--- src/rtl/demux_pkg.sv ---
// Shared helpers for the registered demultiplexer: selector width, flat-bus slicing,
// and the default width of the per-channel delivery counters.
package demux_pkg;

  localparam int CONT_BITS_DEF = 8;

  function automatic int sel_bits(input int n);
    return (n > 1) ? $clog2(n) : 1;
  endfunction

  function automatic int slice_lo(input int k, input int w);
    return k * w;
  endfunction

endpackage

--- src/rtl/demux_canal.sv ---
// One output channel: single-entry holding register with valid flag, load-over-drain priority,
// and (with DEMUX_REG_CONTADORES_EN) a saturating delivery counter.
module demux_canal #(
  parameter int DATA_BITS = 4,
  parameter int CONT_BITS = 8
) (
  input  logic                 clk,
  input  logic                 reset,
  input  logic                 carga,
  input  logic [DATA_BITS-1:0] dato,
  input  logic                 ready,
  output logic [DATA_BITS-1:0] salida,
  output logic                 valid
`ifdef DEMUX_REG_CONTADORES_EN
  , output logic [CONT_BITS-1:0] contador
`endif
);

  logic [DATA_BITS-1:0] dato_p1;
  logic                 vld_p1;
  logic                 entrega;

  assign entrega = vld_p1 && ready;

  // Stage p1: holding register; a load wins over a drain so a draining channel refills in place
  always_ff @(posedge clk) begin
    if (reset) begin
      dato_p1 <= '0;
      vld_p1  <= 1'b0;
    end else if (carga) begin
      dato_p1 <= dato;
      vld_p1  <= 1'b1;
    end else if (entrega) begin
      vld_p1  <= 1'b0;
    end
  end

  assign salida = vld_p1 ? dato_p1 : '0;
  assign valid  = vld_p1;

`ifdef DEMUX_REG_CONTADORES_EN
  logic [CONT_BITS-1:0] cnt_p1;

  always_ff @(posedge clk) begin
    if (reset) begin
      cnt_p1 <= '0;
    end else if (entrega && (cnt_p1 != {CONT_BITS{1'b1}})) begin
      cnt_p1 <= cnt_p1 + 1'b1;
    end
  end

  assign contador = cnt_p1;
`endif

endmodule

--- src/rtl/demux_reg.sv ---
// Registered N-way demultiplexer with per-channel valid/ready backpressure.
// Optional per-channel delivery counters enabled by DEMUX_REG_CONTADORES_EN.
module demux_reg
  import demux_pkg::*;
#(
  parameter  int DATA_BITS   = 4,
  parameter  int NUM_SALIDAS = 4,
  parameter  int CONT_BITS   = CONT_BITS_DEF,
  localparam int SEL_BITS    = sel_bits(NUM_SALIDAS)
) (
  input  logic                             clk,
  input  logic                             reset,
  input  logic                             enb,
  input  logic [DATA_BITS-1:0]             entrada,
  input  logic                             valid_entrada,
  input  logic [SEL_BITS-1:0]              selector,
  output logic                             ready_entrada,
  output logic [NUM_SALIDAS*DATA_BITS-1:0] salida,
  output logic [NUM_SALIDAS-1:0]           valid_salida,
  input  logic [NUM_SALIDAS-1:0]           ready_salida,
  output logic                             error_selector
`ifdef DEMUX_REG_CONTADORES_EN
  , output logic [NUM_SALIDAS*CONT_BITS-1:0] contadores
`endif
);

  localparam logic [SEL_BITS:0] NUM_S = NUM_SALIDAS[SEL_BITS:0];

  logic                   sel_ok;
  logic                   canal_lleno;
  logic                   acepta;
  logic [NUM_SALIDAS-1:0] carga;
  logic                   err_p1;

  assign sel_ok = ({1'b0, selector} < NUM_S);

  // Only the addressed channel can block the input; stalls elsewhere are invisible here
  always_comb begin
    canal_lleno = 1'b0;
    carga       = '0;
    for (int k = 0; k < NUM_SALIDAS; k++) begin
      if (sel_ok && (selector == SEL_BITS'(k))) begin
        canal_lleno = valid_salida[k] && !ready_salida[k];
        carga[k]    = acepta;
      end
    end
  end

  assign ready_entrada = enb && !canal_lleno;
  assign acepta        = valid_entrada && ready_entrada;

  // Stage p1: out-of-range words are swallowed and flagged for one cycle
  always_ff @(posedge clk) begin
    if (reset) begin
      err_p1 <= 1'b0;
    end else begin
      err_p1 <= acepta && !sel_ok;
    end
  end

  assign error_selector = err_p1;

  for (genvar k = 0; k < NUM_SALIDAS; k++) begin : g_canal
    demux_canal #(
      .DATA_BITS (DATA_BITS),
      .CONT_BITS (CONT_BITS)
    ) u_canal (
      .clk      (clk),
      .reset    (reset),
      .carga    (carga[k]),
      .dato     (entrada),
      .ready    (ready_salida[k]),
      .salida   (salida[slice_lo(k, DATA_BITS) +: DATA_BITS]),
      .valid    (valid_salida[k])
`ifdef DEMUX_REG_CONTADORES_EN
      , .contador (contadores[slice_lo(k, CONT_BITS) +: CONT_BITS])
`endif
    );
  end

endmodule

--- config.mk ---
export PLATFORM = ihp-sg13g2
export DESIGN_NAME = demux_reg
export DESIGN_NICKNAME = d
export VERILOG_FILES = /design/src/rtl/demux_pkg.sv /design/src/rtl/demux_canal.sv /design/src/rtl/demux_reg.sv
export SDC_FILE = /design/constraint.sdc
export NUM_CORES = 1
export LEC_CHECK = 0
export BUFFER_PORTS_ARGS = -buffer_cell sg13g2_buf_2
export CORE_MARGIN = 20
export CORE_UTILIZATION = 40
export CTS_CLUSTER_SIZE = 5
export DETAILED_ROUTE_END_ITERATION = 8
export PLACE_DENSITY = 0.7
export SLEW_MARGIN = 20
export SYNTH_ARGS = -nofsm -noshare
export SYNTH_HDL_FRONTEND = slang
export SYNTH_HIERARCHICAL = 1
export SYNTH_SLANG_ARGS = --single-unit
--- constraint.sdc ---
create_clock -name clk -period 1.1 [get_ports clk]
set_clock_uncertainty 0.1 [all_clocks]
set_input_delay 0.11 -clock clk [delete_from_list [all_inputs] [get_ports clk]]
set_output_delay 0.11 -clock clk [all_outputs]
set_load 0.02 [all_outputs]
# Word level (Yosys, flattened, before mapping)
# Cells that the tools add are included.
[word_totals] register_bits=20 input_bits=14 output_inout_bits=22
[classes] n_eq_ne=3 muxes=20 n_reduce_logical=20
[op_table] op="2-to-1 mux 1 bit" count=16
[op_table] op="2-to-1 mux 4 bit" count=4
[op_table] op="logical AND 1 bit" count=10
[op_table] op="nonzero test 2 bit" count=4
[op_table] op="logical NOT 1 bit" count=5
[op_table] op="equality test 2 bit, second input constant" count=2
[op_table] op="equality test 2 x 1 -> 1 bit, second input constant" count=1
[op_table] op="logical NOT 2 bit" count=1

# Longest topological paths before layout
# Gate-level depths: netlist of the first run.
[depth] depth_word=11 mapped_depth=5 mapped_depth_nobuf=5

# Hierarchy
# Netlist of the first run, hierarchy kept.
[by_module_without_submodules] module="demux_canal" instances=4 cells_each=25 area_per_inst_um2=413.7 seq_area_each_um2=244.9
[by_module_without_submodules] module="demux_reg" instances=1 cells_each=19 area_per_inst_um2=186.9 seq_area_each_um2=0.0

# Worst setup path after synthesis of the first run
# No wires, ideal clock.
[synth_path] kind="register to register" startpoint="register g_canal[0].u_canal.vld_p1" endpoint="register g_canal[0].u_canal.dato_p1[0]" setup_time_ns=0.123 t_arrival_ns=0.830 required_time_ns=0.877 path_slack_ns=0.048 stages_incl_launch_ff=6 n_path_buf=0 path_cell_list="dfrbpq_1 > nand2b_1 > o21ai_1 > nor3_1 > nand2b_1 > a21oi_1"
[synth_via] elab_chain_cells=9
[synth_lines] element="start, declared" line_no="demux_canal.sv:20" rtl="logic vld_p1;"
[synth_lines] element="start signal, assigned" line_no="demux_canal.sv:29" rtl="vld_p1 <= 1'b0;"
[synth_lines] element="start signal, assigned" line_no="demux_canal.sv:32" rtl="vld_p1 <= 1'b1;"
[synth_lines] element="start signal, assigned" line_no="demux_canal.sv:34" rtl="vld_p1 <= 1'b0;"
[synth_lines] element="logical AND 1 bit" line_no="demux_reg.sv:43" rtl="canal_lleno = valid_salida[k] && !ready_salida[k];"
[synth_lines] element="2-to-1 mux 1 bit (4 in a row)" line_no="demux_reg.sv:42" rtl="if (sel_ok && (selector == SEL_BITS'(k))) begin"
[synth_lines] element="logical NOT 1 bit" line_no="demux_reg.sv:49" rtl="assign ready_entrada = enb && !canal_lleno;"
[synth_lines] element="logical AND 1 bit" line_no="demux_reg.sv:49"
[synth_lines] element="logical AND 1 bit" line_no="demux_reg.sv:50" rtl="assign acepta = valid_entrada && ready_entrada;"
[synth_lines] element="2-to-1 mux 1 bit" line_no="demux_reg.sv:42"
[synth_lines] element="via carga[0]" line_no="demux_reg.sv:32" rtl="logic [NUM_SALIDAS-1:0] carga;"
[synth_lines] element="end signal, assigned" line_no="demux_canal.sv:31" rtl="dato_p1 <= dato;"
[synth_lines] element="end, declared" line_no="demux_canal.sv:19" rtl="logic [DATA_BITS-1:0] dato_p1;"
# The timed path passes the listed nets, and every way through them passes these cells.
# A chain may end at the register's enable or synchronous reset.

# Final worst setup path of the first run
[layout_path] startpoint="register g_canal[2].u_canal.vld_p1" endpoint="output ready_entrada"
[layout_via] elab_chain_cells=5
[layout_lines] element="start, declared" line_no="demux_canal.sv:20"
[layout_lines] element="start signal, assigned" line_no="demux_canal.sv:29"
[layout_lines] element="start signal, assigned" line_no="demux_canal.sv:32"
[layout_lines] element="start signal, assigned" line_no="demux_canal.sv:34"
[layout_lines] element="logical AND 1 bit" line_no="demux_reg.sv:43"
[layout_lines] element="2-to-1 mux 1 bit (2 in a row)" line_no="demux_reg.sv:42"
[layout_lines] element="logical NOT 1 bit" line_no="demux_reg.sv:49"
[layout_lines] element="logical AND 1 bit" line_no="demux_reg.sv:49"
[layout_lines] element="end, declared" line_no="demux_reg.sv:17" rtl="output logic ready_entrada,"
# Every way passes these cells.

==> results.py, run 1 <==
metrics = {
    "sta": {
        "rsz0062_at_grt": "true",
        "max_freq_mhz": 883,
        "slew_headroom": 0.936,
        "fin_crit_sh": 1.03,
        "post-route-min-period_ns": 1.13,
        "drv_fanout": 0,
        "slew_viol_final": 0,
        "setup_tns_ns": -0.0321,
        "setup_viol": 1,
        "setup_ws_ns": -0.0321,
        "hold_viol_final": 0,
        "worst_pin_slew_ns": 0.160,
        "whs_ns": 0.0143,
    },
    "placed_design": {
        "io_buffers": 34,
        "placed_cells": 180,
        "gp_congestion": 0.515,
        "place_hpwl_um": 3270,
    },
    "clocking": {
        "htree_levels": 2,
        "cts.sinks": 20,
        "clock_path_buffers": 2,
        "cts.clk_slew.worst_paths_ns": 0.06,
        "cts-root-buf": "buf_2",
        "clk_latency_ns": 0.20,
        "cts_buffers": 5,
        "tritoncts": "done",
    },
    "logic_synthesis": {
        "syn_inst": 119,
        "syn_area_sq_um": 1840,
        "synth_comb_area_leader": "simple AND/OR/NAND/NOR gates",
        "synth_cell_types": 19,
        "synth.avg_cell_area_sq_um": 15.5,
        "yosys.area_share.simple": 0.302,
        "synth_area_leaders": "dfrbpq_1 53%, nand2b_1 11%, a21oi_1 9.9%",
        "ys_seq_area_frac": 0.532,
        "synth_xor_area_frac": 0,
        "synth_top_area_cell": "dfrbpq_1",
        "synth_top_area_share": 0.532,
        "synth_mux_area_frac": 0.00985,
        "ys_warn_count": 7,
        "synth-compound-area-share": 0.111,
        "ys_ff_latch": 20,
    },
    "worst_setup_path": {
        "critPathKind": "reg -> out",
        "critPathMaxFanout": 2,
        "critical_path.endpoint_type": "output pin",
        "cp-start-kind": "flip-flop",
        "arrival_ns": 0.92,
        "required_ns": 0.89,
    },
    "global_routing": {
        "antenna_found_initial": 0,
        "grt.overflow.total": 0,
        "first_global_vias": 1011,
        "grt_usage": 0.0527,
        "grt_pass1_wl_um": 6300,
        "grt_max_degree": 9,
    },
    "floorplan": {
        "die_y_um": 108,
        "core_area_sq_um": 4350,
        "rows": 17,
        "die-area_sq_um": 11600,
        "start_util": 0.423,
        "nWellTaps": 0,
        "io_pins": 36,
        "die_x_um": 108,
    },
    "finish": {
        "num_antenna_cells": 0,
        "multi_input_area_sq_um": 791,
        "fin_nets": 202,
        "syn2layout_area_growth_pct": 31.6,
        "regArea_sq_um": 982,
        "final_cells": 186,
        "layout-drive-gt1-share": 0.247,
        "nFillCells": 265,
        "final_util": 0.557,
    },
    "detailed_routing": {
        "avgViaCountPerCell": 5.01,
        "antenna_left": 0,
        "wl_um": 3960,
        "drt-initial-drc-count": 68,
        "dr.pass1.iters": 4,
        "wl_per_cell_um": 21.3,
        "remaining_drc_errors": 0,
        "num_vias": 932,
    },
    "pwr": {
        "peakVddDrop_mv": 8.18,
        "pwr_density_cell_nw_per_um2": 552,
        "p_leak_nw": 127,
    },
    "outcome": {
        "status": "finished with violations",
        "failed_checks": "negative setup slack",
    },
    "hold_path": {
        "worstHoldPathType": "in -> reg",
    },
    "flow_run": {
        "drv_cap": 0,
    },
}
repair_timing:
item,4_1_cts,5_1_grt
cloned,0,0
setup endpoints to repair,1,7
hold endpoints to repair,5,0
hold buffers,1,0
resized for setup,1,3
setup buffers,1,0
pin swaps,1,0
metrics by stage:
stage	cell area (sq um)	setup slack, ns	power, W
2_1_floorplan	1960	0.0476	0.00106
6_report	2420	-0.0321	0.00134
3_3_place_gp	2350	0.106	0.00110
4_1_cts	2410	-0.0466	0.00134
3_5_place_dp	2350	0.0315	0.00111
5_1_grt	2420	-0.0947	0.00138
worst max-delay path: stages (launching register included):
cell	delay [ns]
dfrbpq_2	0.20
nor2b_2	0.08
mux2_1	0.12
a221oi_1	0.17
buf_2	0.15
final cells by class:
class | instances | share of cell area
tie | 21 | 0.0629
multi-input combinational | 87 | 0.326
inverter | 6 | 0.0157
clock buffer | 5 | 0.0187
timing repair buffer | 47 | 0.171
sequential | 20 | 0.405
cells in the final DEF (no fill, tap or decap), types with 2 or more instances in the layout:
cell type / netlist / final
dfrbpq_1: 20 / 19
nor2b_1: 3 / 2
and2_1: 16 / 16
tiehi: 4 / 20
nor3_1: 3 / 2
buf_1: 1 / 10
nand2_1: 16 / 16
a21oi_1: 20 / 20
buf_2: 0 / 41
nand2b_1: 22 / 22
inv_1: 5 / 5
synth_stat cells (all sizes together):
cell,number
nand2b,22
a21oi,20
dfrbpq,20
and2,16
nand2,16
inv,6
tiehi,4
nor2b,3
nor3,3
a221oi,1
and4,1
buf,1
mux2,1
nand3,1
nor2,1
o21ai,1
or2,1
tielo,1
power breakdown:
| part | total (W) | switching, W | internal (W) |
|---|---|---|---|
| clock network | 0.000243 | 0.000152 | 0.0000904 |
| logic | 0.0000933 | 0.0000529 | 0.0000404 |
| registers | 0.00100 | 0.00000516 | 0.000996 |
| total | 0.00134 | 0.000210 | 0.00113 |
flip-flops by register name, indices dropped and copies added (netlist names):
register                 cells
g_canal.u_canal/dato_p1     16
g_canal.u_canal/valid        4
routing by layer:
layer   share of wire  vias up  routed length [um]  track usage
Metal5              0        -                   0            0
Metal4          0.037        0                 145      0.00386
Metal3           0.39       16                1530       0.0716
Metal2           0.58      406                2280        0.145
Metal1              -      510                   -            -
worst paths after layout:
| path | slack, ns | from | depth (start not counted) | endpoint |
|---|---|---|---|---|
| setup / recovery | -0.03 | g_canal[2].u_canal/valid | 4 | ready_entrada |
| hold reg to reg | 0.21 | g_canal[3].u_canal/dato_p1[0] | 2 | g_canal[3].u_canal/dato_p1[0] |
| setup reg to reg | 0.10 | g_canal[1].u_canal/valid | 5 | g_canal[1].u_canal/dato_p1[0] |
| hold / removal | 0.01 | entrada[0] | 3 | g_canal[0].u_canal/dato_p1[0] |
cell families (layout without fill, tap and decap cells):
family,after synthesis,after routing
and+or+nand+nor,64,64
AOI/OAI and AO/OA,22,22
DFF,20,20
buffers and inverters,7,58
other,5,21
muxes,1,1
No activity file was read; power rests on OpenSTA's default activity.
==> run 2: changes to the inputs <==
--- a/config.mk
+++ b/config.mk
@@ -11,6 +11,7 @@
 export CTS_CLUSTER_SIZE = 5
 export DETAILED_ROUTE_END_ITERATION = 8
 export PLACE_DENSITY = 0.7
+export REMOVE_ABC_BUFFERS = 1
 export SLEW_MARGIN = 20
 export SYNTH_ARGS = -nofsm -noshare
 export SYNTH_HDL_FRONTEND = slang
==> constraint.sdc (replaced) <==
create_clock -name clk -period 1.19 [get_ports clk]
set_clock_uncertainty 0.1 [all_clocks]
set_input_delay 0.119 -clock clk [delete_from_list [all_inputs] [get_ports clk]]
set_output_delay 0.119 -clock clk [all_outputs]
set_load 0.02 [all_outputs]
==> results.py, run 2 (synthesis gave the netlist of run 1 again) <==
metrics = {
    "sta": {
        "max_freq_mhz": 882,
        "hold_viol_final": 0,
        "setup_viol": 0,
        "setup_ws_ns": 0.0561,
        "slew_viol_final": 0,
        "worst_pin_slew_ns": 0.175,
        "rsz0062_at_grt": "true",
        "post-route-min-period_ns": 1.13,
        "slew_headroom": 0.930,
        "whs_ns": 0.0273,
        "fin_crit_sh": 0.953,
        "drv_fanout": 0,
    },
    "placed_design": {
        "placed_cells": 176,
        "io_buffers": 34,
        "place_hpwl_um": 3060,
        "gp_congestion": 0.521,
        "pre_cts_slack_ns": 0.130,
    },
    "hold_path": {
        "worstHoldPathType": "in -> reg",
        "worstHoldStart": "entrada[0]",
    },
    "flow_run": {
        "drv_cap": 0,
    },
    "global_routing": {
        "grt.overflow.total": 0,
        "antenna_found_initial": 0,
        "grt_pass1_wl_um": 5700,
        "first_global_vias": 917,
        "grt_max_degree": 9,
        "grt_usage": 0.0473,
    },
    "floorplan": {
        "die_x_um": 108,
        "die-area_sq_um": 11600,
        "io_pins": 36,
        "start_util": 0.423,
        "rows": 17,
        "nWellTaps": 0,
        "die_y_um": 108,
        "core_area_sq_um": 4350,
    },
    "clocking": {
        "clock_path_buffers": 2,
        "cts_buffers": 5,
        "htree_levels": 2,
        "clk_latency_ns": 0.19,
        "cts.clk_slew.worst_paths_ns": 0.06,
        "tritoncts": "done",
        "cts-root-buf": "buf_2",
        "cts.sinks": 20,
    },
    "detailed_routing": {
        "wl_per_cell_um": 20.4,
        "dr.pass1.iters": 4,
        "wl_metal3_um": 1630,
        "wl_metal2_um": 2120,
        "avgViaCountPerCell": 4.79,
        "remaining_drc_errors": 0,
        "metal4_length_um": 10,
        "wl_um": 3770,
        "antenna_left": 0,
        "num_vias": 887,
        "drt-initial-drc-count": 34,
    },
    "finish": {
        "regArea_sq_um": 982,
        "final_cell_mix": "39 x buf_2, 22 x nand2b_1, 20 x a21oi_1, 20 x tiehi, 19 x dfrbpq_1",
        "fin_nets": 201,
        "largest_register_ffs": 16,
        "final_util": 0.553,
        "final_common_cell": "buf_2",
        "num_antenna_cells": 0,
        "nFillCells": 268,
        "syn2layout_area_growth_pct": 30.6,
        "regMostFlops": "g_canal.u_canal/dato_p1",
        "final_cells": 185,
        "layout-drive-gt1-share": 0.232,
        "multi_input_area_sq_um": 784,
    },
    "worst_setup_path": {
        "critPathMaxFanout": 5,
        "critical_path.endpoint_type": "output pin",
        "r2r_start": "g_canal[2].u_canal/valid",
        "critPathKind": "reg -> out",
        "arrival_ns": 0.91,
        "required_ns": 0.97,
        "cp-start-kind": "flip-flop",
        "setup.worst_path.start": "g_canal[2].u_canal/valid",
    },
    "pwr": {
        "p_leak_nw": 128,
        "pwr_density_cell_nw_per_um2": 512,
        "peakVddDrop_mv": 4.72,
    },
    "outcome": {
        "status": "finished, final reports clean",
    },
}
-- run 2: cell count changes in the layout (fill, tap and decap cells not counted) --
cell,previous run,this run
nor3_1,2,3
buf_2,41,39
nor3_2,1,0
buf_1,10,11
-- run 2: worst paths after layout --
check                           cells past startpoint  slack (ns)                             to
worst max-delay path                                4        0.06                  ready_entrada
worst min-delay path                                3        0.03  g_canal[3].u_canal/dato_p1[0]
worst max register to register                      5        0.17  g_canal[2].u_canal/dato_p1[0]
worst min register to register                      2        0.21  g_canal[0].u_canal/dato_p1[2]
-- run 2: per-stage QoR --
step	setup TNS, ns	cell area, sq um	power, W
after floorplan	0	1950	0.000979
after global placement	0	2320	0.00102
after detailed placement	0	2320	0.00102
after CTS	0	2380	0.00124
after global routing	-0.0377	2410	0.00128
final	0	2410	0.00123
-- run 2: per-layer routing --
| metal | part of all wire | vias up | track usage |
|---|---|---|---|
| Metal1 | - | 509 | - |
| Metal2 | 0.56 | 376 | 0.122 |
| Metal3 | 0.43 | 2 | 0.0735 |
| Metal4 | 0.0027 | 0 | 0 |
| Metal5 | 0 | - | 0 |
-- run 2: worst max-delay path: stages (launching register included) --
cell	delay (ns)
dfrbpq_2	0.21
nor2b_2	0.09
mux2_1	0.12
a221oi_1	0.17
buf_2	0.15
-- run 2: area by class of cell --
type | instances | share of cell area
repair buffers | 46 | 0.168
clock buffers | 5 | 0.0189
inverters | 6 | 0.0158
flip-flops and latches | 20 | 0.408
multi-input cells | 87 | 0.326
tie cells | 21 | 0.0633
-- run 2: repair_timing --
action | in CTS | in global routing
hold buffers | 1 | 0
pin swaps | 0 | 1
hold endpoints to repair | 4 | 0
endpoints found under the setup margin | 1 | 1
setup buffers | 0 | 3
resized for setup | 1 | 1
-- run 2: report_power, final --
group,switching [W],internal [W],total (W)
clock,0.000139,0.0000836,0.000222
combinational,0.0000471,0.0000367,0.0000838
sequential,0.00000480,0.000921,0.000926
==> run 3: changes to the inputs <==
--- a/config.mk
+++ b/config.mk
@@ -6,11 +6,12 @@
 export NUM_CORES = 1
 export LEC_CHECK = 0
 export BUFFER_PORTS_ARGS = -buffer_cell sg13g2_buf_2
+export CORE_ASPECT_RATIO = 0.9
 export CORE_MARGIN = 20
 export CORE_UTILIZATION = 40
 export CTS_CLUSTER_SIZE = 5
 export DETAILED_ROUTE_END_ITERATION = 8
-export PLACE_DENSITY = 0.7
+export PLACE_DENSITY = 0.62
 export REMOVE_ABC_BUFFERS = 1
 export SLEW_MARGIN = 20
 export SYNTH_ARGS = -nofsm -noshare
==> results.py, run 3 (synthesis gave the netlist of run 1 again) <==
metrics = {
    "outcome": {
        "status": "finished, final reports clean",
    },
    "clocking": {
        "cts_setup_buffers": 0,
        "cts.sinks": 20,
        "cts.clk_slew.worst_paths_ns": 0.04,
        "cts-root-buf": "buf_4",
        "clock_path_buffers": 2,
        "tritoncts": "done",
        "cts_buffers": 5,
        "clk_latency_ns": 0.18,
        "htree_levels": 2,
    },
    "flow_run": {
        "drv_cap": 0,
    },
    "worst_setup_path": {
        "cp-start-kind": "flip-flop",
        "critical_path.endpoint_type": "output pin",
        "cp_cell_sequence": "nor2b_1 > mux2_1 > a221oi_1 > buf_2",
        "critPathSlowestCell": "dfrbpq_2",
        "required_ns": 0.97,
        "arrival_ns": 0.91,
        "critical_path.top_delay_family": "flip-flops",
        "critPathMaxFanout": 7,
        "slowest_delay_ns": 0.21,
        "crit_buf_inv": 1,
        "critPathKind": "reg -> out",
    },
    "global_routing": {
        "grtUsagemetal3": 0.0721,
        "grt_max_degree": 9,
        "first_global_vias": 931,
        "antenna_found_initial": 0,
        "grt-busiest-layer": "Metal2",
        "grt.overflow.total": 0,
        "use_metal2": 0.133,
        "use_metal4": 0,
        "grt_usage": 0.0493,
        "grt_pass1_wl_um": 5980,
    },
    "placed_design": {
        "place_hpwl_um": 3170,
        "pre_cts_slack_ns": 0.106,
        "placed_cells": 177,
        "gp_congestion": 0.509,
        "io_buffers": 34,
    },
    "sta": {
        "setup_tns_ns": 0,
        "max_freq_mhz": 887,
        "drv_fanout": 0,
        "setup_ws_ns": 0.0627,
        "worst_pin_slew_ns": 0.201,
        "slew_headroom": 0.920,
        "hold_viol_final": 0,
        "rsz0062_at_grt": "false",
        "slew_viol_final": 0,
        "fin_crit_sh": 0.947,
        "post-route-min-period_ns": 1.13,
        "setup_viol": 0,
    },
    "finish": {
        "final_cells": 183,
        "regMostFlops": "g_canal.u_canal/dato_p1",
        "largest_register_ffs": 16,
        "syn2layout_area_growth_pct": 31.1,
        "fin_nets": 199,
        "final_common_cell": "buf_2",
        "regArea_sq_um": 982,
        "final_cell_mix": "34 x buf_2, 22 x nand2b_1, 20 x a21oi_1, 20 x tiehi, 19 x dfrbpq_1",
        "layout-drive-gt1-share": 0.230,
        "nFillCells": 259,
        "num_antenna_cells": 0,
        "multi_input_area_sq_um": 780,
    },
    "floorplan": {
        "io_pins": 36,
        "start_util": 0.429,
        "die-area_sq_um": 11600,
        "nWellTaps": 0,
        "rows": 16,
        "die_y_um": 104,
        "die_x_um": 112,
        "core_area_sq_um": 4300,
    },
    "pwr": {
        "p_leak_nw": 125,
        "peakVddDrop_mv": 4.28,
        "pwr_density_cell_nw_per_um2": 541,
    },
    "detailed_routing": {
        "avgViaCountPerCell": 4.91,
        "dr.pass1.iters": 4,
        "num_vias": 898,
        "wl_per_cell_um": 20.9,
        "antenna_left": 0,
        "drt-initial-drc-count": 23,
        "wl_um": 3820,
        "remaining_drc_errors": 0,
    },
    "hold_path": {
        "worstHoldPathType": "in -> reg",
    },
}
[run 3: cell count changes in the layout (fill, tap and decap cells not counted)]
cell,delta
buf_2,-5
nor2b_1,+1
nor2b_2,-1
buf_1,-2
buf_4,+5
[run 3: through the flow]
| stage | hold WS (ns) | cell area [sq um] | utilization | power [W] |
|---|---|---|---|---|
| detailed placement | 0.188 | 2320 | 0.541 | 0.00102 |
| global placement | 0.174 | 2320 | 0.541 | 0.00102 |
| CTS | 0.0319 | 2410 | 0.562 | 0.00132 |
| floorplan | 0.0717 | 1950 | - | 0.000979 |
| global route | 0.0347 | 2410 | 0.562 | 0.00135 |
| finish | 0.0395 | 2410 | 0.562 | 0.00131 |
[run 3: final cells by class]
class | instances | area share
sequential | 20 | 0.406
tie | 21 | 0.0631
timing repair buffer | 44 | 0.162
multi-input combinational | 87 | 0.323
clock buffer | 5 | 0.0301
inverter | 6 | 0.0158
[run 3: final timing paths]
kind                                  from                            end  slack [ns]  cells after the start
max               g_canal[2].u_canal/valid                  ready_entrada        0.06                      4
min                        ready_salida[3]       g_canal[3].u_canal/valid        0.04                      3
max reg2reg       g_canal[3].u_canal/valid  g_canal[3].u_canal/dato_p1[0]        0.13                      5
min reg2reg  g_canal[3].u_canal/dato_p1[3]  g_canal[3].u_canal/dato_p1[3]        0.21                      2
[run 3: power breakdown]
group	switching, W	internal (W)
logic	0.0000465	0.0000360
clock network	0.000139	0.000154
registers	0.00000533	0.000926
total	0.000191	0.00112
[run 3: what timing repair did]
action                                  in CTS  in global routing
endpoints found under the setup margin       0                  1
endpoints found under the hold margin        4                  0
hold buffers                                 1                  0
gates resized for setup                      0                  1
[run 3: metal layers]
layer,routed length (um),part of all wire
Metal5,0,0
Metal3,1540,0.40
Metal2,2270,0.59
Metal4,10,0.0026
[run 3: worst reg2reg max path, stage delays in order, from the launching register on]
cell and delay [ns]:
dfrbpq_1 0.18, nor2b_1 0.10, nor3_1 0.19, buf_1 0.19, nand2b_1 0.10, a21oi_1 0.07
